<file path="config.mk">
export PLATFORM = asap7
export DESIGN_NAME = fix_signmult_seq
export DESIGN_NICKNAME = d
export VERILOG_FILES = /design/src/rtl/fix_signmult_seq.sv
export SDC_FILE = /design/constraint.sdc
export NUM_CORES = 1
export LEC_CHECK = 0
export ABC_CLOCK_PERIOD_IN_PS = 860
export BUFFER_PORTS_ARGS = -buffer_cell BUFx2_ASAP7_75t_R
export CAP_MARGIN = 10
export CORE_MARGIN = 0.75
export CORE_UTILIZATION = 30
export CORNER = BC
export CTS_CLUSTER_SIZE = 20
export DETAILED_ROUTE_END_ITERATION = 7
export PLACE_DENSITY_LB_ADDON = 0.25
export SLEW_MARGIN = 0
export SYNTH_ARGS = -nofsm -noshare
export SYNTH_HDL_FRONTEND = slang
export SYNTH_SLANG_ARGS = --single-unit
</file>
<file path="constraint.sdc">
# times in ps, capacitances in fF
create_clock -name clk -period 860 [get_ports clk]
set_clock_uncertainty 20 [all_clocks]
set_input_delay 86 -clock clk [delete_from_list [all_inputs] [get_ports clk]]
set_output_delay 86 -clock clk [all_outputs]
set_load 1 [all_outputs]
</file>
<file path="src/rtl/fix_signmult_seq.sv">
// Sequential signed fixed-point multiplier: shift-add over operand magnitudes, then round-half-up and saturate.
// Optional early exit in CALC is enabled by defining FIX_SIGNMULT_EARLY_EXIT_EN.
module fix_signmult_seq #(
    parameter int INPUT_WIDTH  = 16,
    parameter int FRAC_BITS    = 8,
    parameter int OUTPUT_WIDTH = 16
) (
    input  logic                    clk,
    input  logic                    rst_n,
    input  logic                    in_valid,
    output logic                    in_ready,
    input  logic [INPUT_WIDTH-1:0]  multiplicand,
    input  logic [INPUT_WIDTH-1:0]  multiplier,
    output logic                    out_valid,
    input  logic                    out_ready,
    output logic [OUTPUT_WIDTH-1:0] result,
    output logic                    overflow,
    output logic                    busy
);

    localparam int AW     = 2 * INPUT_WIDTH;
    localparam int SW     = AW + 2;
    localparam int CW     = $clog2(INPUT_WIDTH + 1);
    localparam int RND_SH = (FRAC_BITS > 0) ? FRAC_BITS - 1 : 0;

    localparam logic signed [SW-1:0] RND   = (FRAC_BITS > 0) ? (SW'(1) << RND_SH) : SW'(0);
    localparam logic signed [SW-1:0] R_MAX = (SW'(1) << (OUTPUT_WIDTH - 1)) - SW'(1);
    localparam logic signed [SW-1:0] R_MIN = -(SW'(1) << (OUTPUT_WIDTH - 1));
    localparam logic [OUTPUT_WIDTH-1:0] SAT_MAX = {1'b0, {(OUTPUT_WIDTH-1){1'b1}}};
    localparam logic [OUTPUT_WIDTH-1:0] SAT_MIN = {1'b1, {(OUTPUT_WIDTH-1){1'b0}}};

    typedef enum logic [1:0] {
        IDLE = 2'd0,
        CALC = 2'd1,
        FIX  = 2'd2,
        DONE = 2'd3
    } state_t;

    state_t                   state_r;
    state_t                   state_s;
    logic [AW-1:0]            acc_r;
    logic [AW-1:0]            a_sh_r;
    logic [INPUT_WIDTH-1:0]   b_r;
    logic                     sign_r;
    logic [CW-1:0]            count_r;
    logic [INPUT_WIDTH-1:0]   a_mag_s;
    logic [INPUT_WIDTH-1:0]   b_mag_s;
    logic                     calc_last_s;
    logic                     skip_calc_s;
    logic [OUTPUT_WIDTH:0]    fix_s;
    logic                     in_ready_s;
    logic                     busy_s;
    logic                     out_valid_s;

    // Sign-apply, round half toward +inf, then clamp; returns {overflow, result}.
    function automatic logic [OUTPUT_WIDTH:0] round_sat(input logic neg, input logic [AW-1:0] mag);
        logic signed [SW-1:0]  p;
        logic signed [SW-1:0]  r;
        logic [OUTPUT_WIDTH:0] res;
        if (neg) begin
            p = -$signed({2'b00, mag});
        end else begin
            p = $signed({2'b00, mag});
        end
        r = (p + RND) >>> FRAC_BITS;
        if (r > R_MAX) begin
            res = {1'b1, SAT_MAX};
        end else if (r < R_MIN) begin
            res = {1'b1, SAT_MIN};
        end else begin
            res = {1'b0, r[OUTPUT_WIDTH-1:0]};
        end
        return res;
    endfunction

    // Operand magnitudes; negating the most negative value wraps to the exact unsigned 2^(W-1).
    always_comb begin
        a_mag_s = multiplicand;
        b_mag_s = multiplier;
        if (multiplicand[INPUT_WIDTH-1]) begin
            a_mag_s = ~multiplicand + INPUT_WIDTH'(1);
        end else begin
            a_mag_s = multiplicand;
        end
        if (multiplier[INPUT_WIDTH-1]) begin
            b_mag_s = ~multiplier + INPUT_WIDTH'(1);
        end else begin
            b_mag_s = multiplier;
        end
    end

    // Decide when the shift-add loop may stop.
    always_comb begin
        calc_last_s = 1'b0;
        skip_calc_s = 1'b0;
`ifdef FIX_SIGNMULT_EARLY_EXIT_EN
        calc_last_s = (count_r == CW'(INPUT_WIDTH - 1)) || (b_r[INPUT_WIDTH-1:1] == '0);
        skip_calc_s = (b_mag_s == '0);
`else
        calc_last_s = (count_r == CW'(INPUT_WIDTH - 1));
        skip_calc_s = 1'b0;
`endif
    end

    // State register.
    always_ff @(posedge clk or negedge rst_n) begin
        if (!rst_n) begin
            state_r <= IDLE;
        end else begin
            state_r <= state_s;
        end
    end

    // Next-state logic.
    always_comb begin
        state_s = state_r;
        case (state_r)
            IDLE: begin
                if (in_valid) begin
                    state_s = skip_calc_s ? FIX : CALC;
                end else begin
                    state_s = IDLE;
                end
            end
            CALC: begin
                if (calc_last_s) begin
                    state_s = FIX;
                end else begin
                    state_s = CALC;
                end
            end
            FIX:  state_s = DONE;
            DONE: begin
                if (out_ready) begin
                    state_s = IDLE;
                end else begin
                    state_s = DONE;
                end
            end
            default: state_s = IDLE;
        endcase
    end

    // Output decode from the next state so the handshake flags are registered alongside it.
    always_comb begin
        in_ready_s  = 1'b0;
        busy_s      = 1'b0;
        out_valid_s = 1'b0;
        case (state_s)
            IDLE:    in_ready_s  = 1'b1;
            CALC:    busy_s      = 1'b1;
            FIX:     busy_s      = 1'b1;
            DONE:    out_valid_s = 1'b1;
            default: in_ready_s  = 1'b0;
        endcase
    end

    // Shift-add datapath: operands are captured on accept and consumed one multiplier bit per cycle.
    always_ff @(posedge clk or negedge rst_n) begin
        if (!rst_n) begin
            acc_r   <= '0;
            a_sh_r  <= '0;
            b_r     <= '0;
            sign_r  <= 1'b0;
            count_r <= '0;
        end else if (state_r == IDLE && in_valid) begin
            acc_r   <= '0;
            a_sh_r  <= {{INPUT_WIDTH{1'b0}}, a_mag_s};
            b_r     <= b_mag_s;
            sign_r  <= multiplicand[INPUT_WIDTH-1] ^ multiplier[INPUT_WIDTH-1];
            count_r <= '0;
        end else if (state_r == CALC) begin
            if (b_r[0]) begin
                acc_r <= acc_r + a_sh_r;
            end else begin
                acc_r <= acc_r;
            end
            a_sh_r  <= a_sh_r << 1;
            b_r     <= b_r >> 1;
            count_r <= count_r + CW'(1);
        end else begin
            acc_r   <= acc_r;
            a_sh_r  <= a_sh_r;
            b_r     <= b_r;
            sign_r  <= sign_r;
            count_r <= count_r;
        end
    end

    assign fix_s = round_sat(sign_r, acc_r);

    // Registered outputs; result and overflow change only when leaving FIX.
    always_ff @(posedge clk or negedge rst_n) begin
        if (!rst_n) begin
            in_ready  <= 1'b1;
            busy      <= 1'b0;
            out_valid <= 1'b0;
            result    <= '0;
            overflow  <= 1'b0;
        end else begin
            in_ready  <= in_ready_s;
            busy      <= busy_s;
            out_valid <= out_valid_s;
            if (state_r == FIX) begin
                overflow <= fix_s[OUTPUT_WIDTH];
                result   <= fix_s[OUTPUT_WIDTH-1:0];
            end else begin
                overflow <= overflow;
                result   <= result;
            end
        end
    end

endmodule

</file>
==> metrics.md, run 1 <==
| Metric | Value |
|---|---|
| Outcome | completed |
| Cts hold-fix bufs | 0 |
| Die area | 524.5 um2 |
| Netlist Area Pre-Place | 137.4 um2 |
| Final hold vios | 0 |
| Maximum clock insertion buffer count | 2 |
| CTS Buf Count | 9 |
| Final Max Tran Viols | 0 |
| Register Area | 40.94 um2 |
| Area of the multi-input gates | 86.42 um2 |
| Crit start category | flop |
| Post-layout nets | 1127 |
| Register area share after synthesis | 0.2979 |
| H-tree level count | 3 |
| Number of warnings issued by yosys | 1 |
| Crit path time final | 486.3 ps |
| Ant diodes | 0 |
| Crit path buf inv count | 2 |
| Final HPWL DP | 1919 um |
| Yosys cell types | 44 |
| Peak Freq | 2.056 GHz |
| Mean cell area of the mapped netlist | 0.1365 um2 |
| Primary FF master, synth | DFFASRHQNx1 |
| Clk pin slew, worst setup/hold paths | 17 ps |
| Place WS | 378.3 ps |
| Clk root buf | BUFx8 |
| Count of placed standard cells including taps | 1237 |
| Top area cells in the synthesized netlist | DFFASRHQNx1 30%, XNOR2x2 8.2%, XOR2x2 6.1%, OA21x2 5.3%, AO21x1 5.0% |
| WL M2 | 1197 um |
| Crit-path max cell delay | 111 ps |
| Post-CTS sizing | 0 |
| Input/output buffers | 55 |
| Period utilization | 0.5655 |
| CTS tree | done |
| Worst Path Arrival | 507 ps |
| Final setup vio count | 0 |
| First-pass GRT wire length | 4306 um |
| Cell family with most CP delay | simple AND/OR/NAND/NOR gates |
| DR pass1 iterations | 4 |
| Peak VDD IR | 2.299 mV |
| Worst hold path class | flop to flop |
| Pin count of the biggest net entering global routing | 109 |
| Post-synth top cells | 108 x DFFASRHQNx1, 81 x BUFx2, 78 x AO21x1 |
| Post-CTS Setup Inserts | 0 |
| Total gr overflow | 0 |
| Die height | 22.90 um |
| Crit Path Category | flop to flop |
| Placed Area | 143.8 um2 |
| Fin cells | 1253 |
| M3 routed WL | 1316 um |
| Avg WL per Cell | 2.148 um |
| Initial Utilization | 0.3013 |
| Synth-to-Final Area Change | 6.652% |
| Fin area | 146.6 um2 |
| Vias | 9245 |
| Detail Route Antenna Nets | 0 |
| Yosys reg bits | 108 |
| Worst Setup End Kind | flop |
| Critical path's slowest cell | DFFASRHQNx1 |
| Die Wd | 22.90 um |
| Vias in the first global route | 8533 |
| Cell chain of the critical path | INVx1 > OR4x1 > INVx1 > OA211x2 > OA211x2 > AND4x2 > AND4x1 > XNOR2x2 > OR5x1 > AND3x1 > AO221x1 |
| DRT iter0 DRCs | 183 |
| Worst Tran Pin Value | 295.2 ps |
| Max FO, Critical Path | 29 |
| WL M4 | 147 um |
| Clk Latency, worst-skew pair | 46 ps |
| Share of the synthesized area in the top cell type | 0.2979 |
| Area leader, netlist | DFFASRHQNx1 |
| Filler instances | 2142 |
| I/O Pins | 56 |
| Reported max-cap violation count | 0 |
| Fin util | 0.3213 |
| DRC | 0 |
| Slew margin rel. | 0.07742 |
| Async SR Flop Fraction | 1.000 |
| Vias per cell | 7.378 |
| Layout cell share with drive strength beyond 1 | 0.3854 |
| WL final | 2691 um |
| Unrepaired setup endpoints after global routing | no |
| Critical Path RT | 881 ps |
| Synthesized instance count | 1007 |
| Most numerous cell in the Yosys netlist | DFFASRHQNx1 |
| RePlAce Congestion | 0.5336 |
| Post-route setup TNS | 0 ps |
| GRT Util Overall | 0.06257 |
| Core area | 456.1 um2 |
| Clock sink total | 108 |
| Row count | 79 |
| PwrDens | 12420 nW/um2 |
| Leakage power | 81.56 nW |
| Worst setup margin | 373.7 ps |
## area by class of cell
class	count	area share
inverter	62	0.01850
sequential	108	0.2793
multi-input combinational	742	0.5896
clock buffer	10	0.01124
clock inverter	6	0.007461
timing repair buffer	59	0.03014
tie	108	0.03223
tap	158	0.03144
## per-stage QoR
| step | total power, mW | hold WS, ps |
|---|---|---|
| CTS | 1.828 | 17.97 |
| floorplan | 1.602 | 16.51 |
| global placement | 1.690 | 17.86 |
| detailed placement | 1.695 | 17.75 |
| global route | 1.897 | 19.44 |
| finish | 1.820 | 18.22 |
## registers in the layout, indices dropped and copies added (netlist names)
| register | count |
|---|---|
| result | 16 |
| acc_r | 32 |
| state_r | 2 |
| a_sh_r | 32 |
| in_ready | 1 |
| overflow | 1 |
| sign_r | 1 |
| b_r | 16 |
| count_r | 5 |
| busy | 1 |
| out_valid | 1 |
## final timing paths
kind / from / to / slack [ps] / cells after the start
worst max-delay path: sign_r / result[4] / 374 / 11
worst min-delay path: b_r[2] / b_r[2] / 18 / 1
worst max register to register: sign_r / result[4] / 374 / 11
worst min register to register: b_r[2] / b_r[2] / 18 / 1
max in group asynchronous: rst_n / in_ready / 657 / 2
min in group asynchronous: rst_n / result[14] / 45 / 2
## per-layer routing
layer | GRT usage | part of all wire | vias up
M7 | 0 | 0 | -
M6 | 0 | 0 | 0
M5 | 0.01003 | 0.010 | 0
M4 | 0.01921 | 0.055 | 26
M3 | 0.1269 | 0.49 | 292
M2 | 0.1481 | 0.44 | 5361
M1 | - | - | 3566
## power by group
| part | internal (mW) | leakage, nW | switching (mW) |
|---|---|---|---|
| combinational | 0.658 | 67.2 | 0.541 |
| sequential | 0.312 | 12.4 | 0.176 |
| clock | 0.0554 | 1.95 | 0.0767 |
## logic make-up (layout without fill, tap and decap cells)
group / after synthesis / after routing / share of synthesized area
adder cells (fa/ha/maj): 24 / 24 / 0.02345
buffers and inverters: 156 / 137 / 0.07289
AO/OA/AOI/OAI: 307 / 307 / 0.2659
AND/OR/NAND/NOR: 287 / 287 / 0.1946
flip-flops: 108 / 108 / 0.2979
other: 1 / 108 / 0.0003183
XOR/XNOR: 124 / 124 / 0.1449
## cells in the final DEF, fill, tap and decap left out, types with 4 or more instances in the layout
cell         instances
DFFASRHQNx1        108
TIEHIx1            108
AO21x1              78
OA21x2              71
XNOR2x2             70
INVx1               62
AND2x2              57
BUFx2               56
XOR2x2              52
NAND2x1             51
AND3x1              50
OAI21x1             46
OR2x2               35
OAI22x1             27
AND4x1              25
MAJx2               23
OR3x1               22
AO221x1             19
NOR2x1              16
AOI22x1             13
OA31x2              12
AOI21x1             11
AND4x2              10
BUFx8                9
AND5x1               8
OA211x2              7
AO32x1               6
AOI211x1             5
OR5x1                4
AO31x2               4
NAND3x1              4
Power figures use the tool's default switching activity.
==> run 2, diff against run 1 <==
Settings changed: ABC_CLOCK_PERIOD_IN_PS 860 to 502.
Clock period 860 ps to 502 ps, I/O delays scaled along.
==> run 2 against run 1 <==
Compared with the run above:
- count of clock-buffer cells in the layout grew 1
- wire length shrank 1.2%
- total power grew 72%
- via count grew 0.72%
- sequential cell count is the same
- largest cell class unchanged
==> metrics.md, run 2 (synthesis results as in run 1) <==
| Metric | Value |
|---|---|
| Layout cell share with drive strength beyond 1 | 0.3996 (was 0.3854) |
| P_int | 1.774 mW (was 1.026 mW) |
| CTS tree | done (unchanged) |
| Final HPWL DP | 1987 um (was 1919 um) |
| Total power | 3.133 mW (was 1.820 mW) |
| Filler instances | 2163 (was 2142) |
| Worst Path Arrival | 479 ps (was 507 ps) |
| Crit Path Category | flop to flop (unchanged) |
| Clk pin slew, worst setup/hold paths | 16 ps (was 17 ps) |
| Seq pwr share | 0.248 (was 0.269) |
| Worst Setup End Kind | flop (unchanged) |
| Clock sink total | 108 (unchanged) |
| Post-CTS sizing | 0 (unchanged) |
| DRT iter0 DRCs | 159 (was 183) |
| DRC | 0 (unchanged) |
| Unrepaired setup endpoints after global routing | no (unchanged) |
| Peak VDD IR | 4.707 mV (was 2.299 mV) |
| DR pass1 iterations | 4 (unchanged) |
| Final Max Tran Viols | 0 (unchanged) |
| Final hold vios | 0 (unchanged) |
| Vias per cell | 7.281 (was 7.378) |
| Peak Freq | 2.181 GHz (was 2.056 GHz) |
| Detail Route Antenna Nets | 0 (unchanged) |
| Total gr overflow | 0 (unchanged) |
| CTS Buf Count | 9 (unchanged) |
| R2r worst-path depth | 11 (unchanged) |
| Die Wd | 22.90 um (unchanged) |
| Top Registers | a_sh_r (32), acc_r (32) (unchanged) |
| M3 routed WL | 1313 um (was 1316 um) |
| Place WS | 47.38 ps (was 378.3 ps) |
| Die area | 524.5 um2 (unchanged) |
| First-pass GRT wire length | 4290 um (was 4306 um) |
| Worst Tran Pin Value | 196.7 ps (was 295.2 ps) |
| Count of placed standard cells including taps | 1256 (was 1237) |
| RePlAce Congestion | 0.5486 (was 0.5336) |
| Most frequent cells in the layout | 108 x DFFASRHQNx1, 108 x TIEHIx1, 78 x AO21x1 (unchanged) |
| Worst hold path class | input pin to async pin (was flop to flop) |
| H-tree level count | 3 (unchanged) |
| Fin cells | 1279 (was 1253) |
| WL final | 2660 um (was 2691 um) |
| Row count | 79 (unchanged) |
| Clk root buf | BUFx8 (unchanged) |
| WL M4 | 136 um (was 147 um) |
| Input/output buffers | 55 (unchanged) |
| NetSw | 1.360 mW (was 0.7935 mW) |
| Comb pwr share | 0.682 (was 0.659) |
| Vias in the first global route | 8569 (was 8533) |
| Slew margin rel. | 0.3853 (was 0.07742) |
| Max FO, Critical Path | 13 (was 29) |
| Period utilization | 0.9132 (was 0.5655) |
| Clk Latency, worst-skew pair | 46 ps (about the same) |
| Die height | 22.90 um (unchanged) |
| Leakage power | 83.25 nW (was 81.56 nW) |
| Crit path time final | 458.4 ps (was 486.3 ps) |
| Maximum clock insertion buffer count | 2 (unchanged) |
| Critical Path RT | 522 ps (was 881 ps) |
| Post-layout nets | 1153 (was 1127) |
| Vias | 9312 (was 9245) |
| Post-CTS Setup Inserts | 0 (unchanged) |
| Fin util | 0.3258 (was 0.3213) |
| Avg WL per Cell | 2.080 um (was 2.148 um) |
| Clock Power Share | 0.071 (was 0.073) |
| Worst setup margin | 43.58 ps (was 373.7 ps) |
| Worst hold slack | 2.114 ps (was 18.22 ps) |
| Post-route setup TNS | 0 ps (unchanged) |
| Reported max-cap violation count | 0 (unchanged) |
| Pin count of the biggest net entering global routing | 59 (was 109) |
| Initial Utilization | 0.3013 (unchanged) |
| Fin area | 148.6 um2 (was 146.6 um2) |
| Outcome | completed (unchanged) |
| Core area | 456.1 um2 (unchanged) |
| PwrDens | 21080 nW/um2 (was 12420 nW/um2) |
| Placed Area | 145.4 um2 (was 143.8 um2) |
| Cts hold-fix bufs | 6 (was 0) |
| GRT Util Overall | 0.06232 (was 0.06257) |
| Synth-to-Final Area Change | 8.148% (was 6.652%) |
| I/O Pins | 56 (unchanged) |
| Sw Ratio | 0.4339 (was 0.4360) |
| Ant diodes | 0 (unchanged) |
| WL M2 | 1180 um (was 1197 um) |
| Crit start category | flop (unchanged) |
| Final setup vio count | 0 (unchanged) |
## run 2: worst max-delay path: stages, from the launching register on
cell	delay [ps]
DFFASRHQNx1	56
AND4x2	47
AND4x2	51
AO21x1	21
XOR2x2	29
AND4x2	35
AND4x2	30
AND4x1	24
XNOR2x2	25
OR5x1	56
AND3x1	27
AO221x1	23
## run 2: path summary, 6_finish.rpt
path,start,to,slack [ps]
hold / removal,rst_n,acc_r[30],2
min in group clk,multiplicand[13],a_sh_r[15],7
setup reg to reg,acc_r[4],result[4],44
setup / recovery,acc_r[4],result[4],44
max in group asynchronous,rst_n,b_r[12],355
hold reg to reg,b_r[9],b_r[9],18
## run 2: area by class of cell
class                           instances  area (um2)  area share
Multi-Input combinational cell        742       86.42      0.5815
Sequential cell                       108       40.94      0.2755
Timing Repair Buffer                   85       6.532     0.04395
Tie cell                              108       4.724     0.03179
Tap cell                              158       4.607     0.03100
Inverter                               62       2.712     0.01825
Clock buffer                           11       1.720     0.01158
Clock inverter                          5      0.9623    0.006475
## run 2: power groups by stage
stage               registers (mW)  clock network [mW]  logic, mW
detailed placement           0.784                   0       2.14
global placement             0.784                   0       2.13
CTS                          0.776               0.228       2.14
finish                       0.776               0.222       2.14
global route                 0.793               0.236       2.24
floorplan                    0.624                   0       2.12
## run 2: per-layer routing
layer | up-vias | share of wire | track usage
M1 | 3620 | - | -
M2 | 5391 | 0.44 | 0.1503
M3 | 273 | 0.49 | 0.1243
M4 | 28 | 0.051 | 0.01811
M5 | 0 | 0.011 | 0.01064
M6 | 0 | 0 | 0
M7 | - | 0 | 0
==> run 3, diff against run 2 <==
Settings changed: ABC_CLOCK_PERIOD_IN_PS 502 to 450, MAX_ROUTING_LAYER set to M5.
Clock period 502 ps to 450 ps, I/O delays scaled along.
==> run 3 against run 2 <==
Compared with the run above:
- sequential cell count stayed put
- non-clock buffer count rose by 10
- register-to-register slack worse by 31 ps
- sequential power up 8.6%
- first-iteration DRC count grew 28%
- worst hold slack gained 2.0 ps
- total power increased by 12%
- via count decreased by 1.9%
- design area up 0.66%
- critical endpoint is now result[3]
- highest routed layer unchanged
==> metrics.md, run 3 (synthesis results as in run 1) <==
| Metric | Value |
|---|---|
| Register Area | 40.94 um2 (unchanged) |
| Detail Route Antenna Nets | 0 (unchanged) |
| Crit path time final | 437.4 ps (was 458.4 ps) |
| Fin area | 149.6 um2 (was 148.6 um2) |
| Post-CTS sizing | 0 (unchanged) |
| Die height | 22.90 um (unchanged) |
| Layout cell share with drive strength beyond 1 | 0.4050 (was 0.3996) |
| GRT Util Overall | 0.08016 (was 0.06232) |
| CTS tree | done (unchanged) |
| Worst Setup End Kind | flop (unchanged) |
| Initial Utilization | 0.3013 (unchanged) |
| Ant diodes | 0 (unchanged) |
| Die area | 524.5 um2 (unchanged) |
| Post-layout nets | 1163 (was 1153) |
| Clk pin slew, worst setup/hold paths | 16 ps (about the same) |
| Maximum clock insertion buffer count | 2 (unchanged) |
| Core area | 456.1 um2 (unchanged) |
| Pin count of the biggest net entering global routing | 48 (was 59) |
| Most frequent cells in the layout | 108 x DFFASRHQNx1, 108 x TIEHIx1, 78 x AO21x1 (unchanged) |
| Crit Path Category | flop to flop (unchanged) |
| Final setup vio count | 0 (unchanged) |
| Final hold vios | 0 (unchanged) |
| Worst Tran Pin Value | 205.8 ps (was 196.7 ps) |
| Crit start category | flop (unchanged) |
| Leakage power | 84.30 nW (was 83.25 nW) |
| Count of placed standard cells including taps | 1266 (was 1256) |
| Clk Latency, worst-skew pair | 47 ps (was 46 ps) |
| Worst hold slack | 4.085 ps (was 2.114 ps) |
| RePlAce Congestion | 0.5824 (was 0.5486) |
| CTS Buf Count | 9 (unchanged) |
| Worst setup margin | 12.59 ps (was 43.58 ps) |
| Total gr overflow | 0 (unchanged) |
| First-pass GRT wire length | 4263 um (was 4290 um) |
| Fin cells | 1289 (was 1279) |
| Worst Path Arrival | 457 ps (was 479 ps) |
| Peak Freq | 2.286 GHz (was 2.181 GHz) |
| Critical Path RT | 469 ps (was 522 ps) |
| Placed Area | 146.3 um2 (was 145.4 um2) |
| Clk root buf | BUFx8 (unchanged) |
| Input/output buffers | 55 (unchanged) |
| Avg WL per Cell | 2.040 um (was 2.080 um) |
| Clock sink total | 108 (unchanged) |
| Cell chain of the critical path | AND4x2 > BUFx3 > AND3x1 > AO21x1 > XNOR2x2 > AND4x2 > AND4x2 > AND4x1 > XNOR2x2 > OR5x1 > AND3x1 > AO221x1 (was AND4x2 > AND4x2 > AO21x1 > XOR2x2 > AND4x2 > AND4x2 > AND4x1 > XNOR2x2 > OR5x1 > AND3x1 > AO221x1) |
| Reported max-cap violation count | 0 (unchanged) |
| Vias in the first global route | 8560 (was 8569) |
| Vias | 9133 (was 9312) |
| Critical path's slowest cell | OR5x1 (was DFFASRHQNx1) |
| Place WS | 19.19 ps (was 47.38 ps) |
| Filler instances | 2094 (was 2163) |
| DR pass1 iterations | 4 (unchanged) |
| Peak VDD IR | 5.876 mV (was 4.707 mV) |
| Period utilization | 0.9720 (was 0.9132) |
| I/O Pins | 56 (unchanged) |
| PwrDens | 23470 nW/um2 (was 21080 nW/um2) |
| Outcome | completed (unchanged) |
| Synth-to-Final Area Change | 8.859% (was 8.148%) |
| DRT iter0 DRCs | 203 (was 159) |
| Vias per cell | 7.085 (was 7.281) |
| Fin util | 0.3280 (was 0.3258) |
| Worst hold path class | input pin to async pin (unchanged) |
| WL final | 2630 um (was 2660 um) |
| Die Wd | 22.90 um (unchanged) |
| Top Registers | a_sh_r (32), acc_r (32) (unchanged) |
| Post-route setup TNS | 0 ps (unchanged) |
| Final HPWL DP | 2014 um (was 1987 um) |
| Post-CTS Setup Inserts | 0 (unchanged) |
| H-tree level count | 3 (unchanged) |
| DRC | 0 (unchanged) |
| Total power | 3.511 mW (was 3.133 mW) |
| Max FO, Critical Path | 12 (was 13) |
| Slew margin rel. | 0.3569 (was 0.3853) |
| Unrepaired setup endpoints after global routing | no (unchanged) |
| Row count | 79 (unchanged) |
| Cell mode on critical path | AND4x2 (unchanged) |
| Area of the multi-input gates | 86.42 um2 (unchanged) |
| Crit-path max cell delay | 56 ps (about the same) |
| Final Max Tran Viols | 0 (unchanged) |
-- run 3: cell types whose count changed in the layout (fill, tap and decap cells not counted) --
cell	change
BUFx12	+1
BUFx2	-1
BUFx3	+10
CKINVDCx5p33	+1
CKINVDCx6p67	-1
INVx3	+1
INVx5	-1
-- run 3: path summary, 6_finish.rpt --
path / from / endpoint / slack [ps] / depth (start not counted)
worst min-delay path: rst_n / result[14] / 4 / 1
worst max register to register: acc_r[5] / result[3] / 13 / 12
min in group clk: multiplier[0] / b_r[0] / 8 / 3
worst max-delay path: acc_r[5] / result[3] / 13 / 12
max in group asynchronous: rst_n / busy / 301 / 2
worst min register to register: b_r[9] / b_r[9] / 18 / 1
-- run 3: per-layer routing --
layer | vias to the layer above | wire, um | global-route usage
M1 | 3640 | - | -
M2 | 5249 | 1195 | 0.1483
M3 | 220 | 1286 | 0.1232
M4 | 24 | 112 | 0.01554
M5 | 0 | 35 | 0.01292
M6 | 0 | 0 | -
M7 | - | 0 | -
-- run 3: where the power goes --
part | switching [mW] | internal (mW) | leakage, nW
Combinational | 1.13 | 1.29 | 69.9
Sequential | 0.247 | 0.596 | 12.4
Clock | 0.138 | 0.117 | 2.03
Total | 1.51 | 2.00 | 84.3
-- run 3: layout make-up --
class                           count  area share
Multi-Input combinational cell    742      0.5777
Sequential cell                   108      0.2737
Timing Repair Buffer               95     0.04951
Tap cell                          158     0.03080
Inverter                           62     0.01813
Clock buffer                       11     0.01257
Clock inverter                      5    0.006043
Tie cell                          108     0.03158
-- run 3: worst max-delay path: cells and delay by family (launching register included) --
| family | cells | cell delay [ps] |
|---|---|---|
| flops | 1 | 52 |
| buf+inv | 1 | 23 |
| compound gates | 2 | 41 |
| xor+xnor | 2 | 51 |
| simple gates | 7 | 240 |
-- run 3: timing repair --
action                     CTS  global route
hold endpoints to repair     4             0
hold buffers                 7             0
setup endpoints to repair    0             0
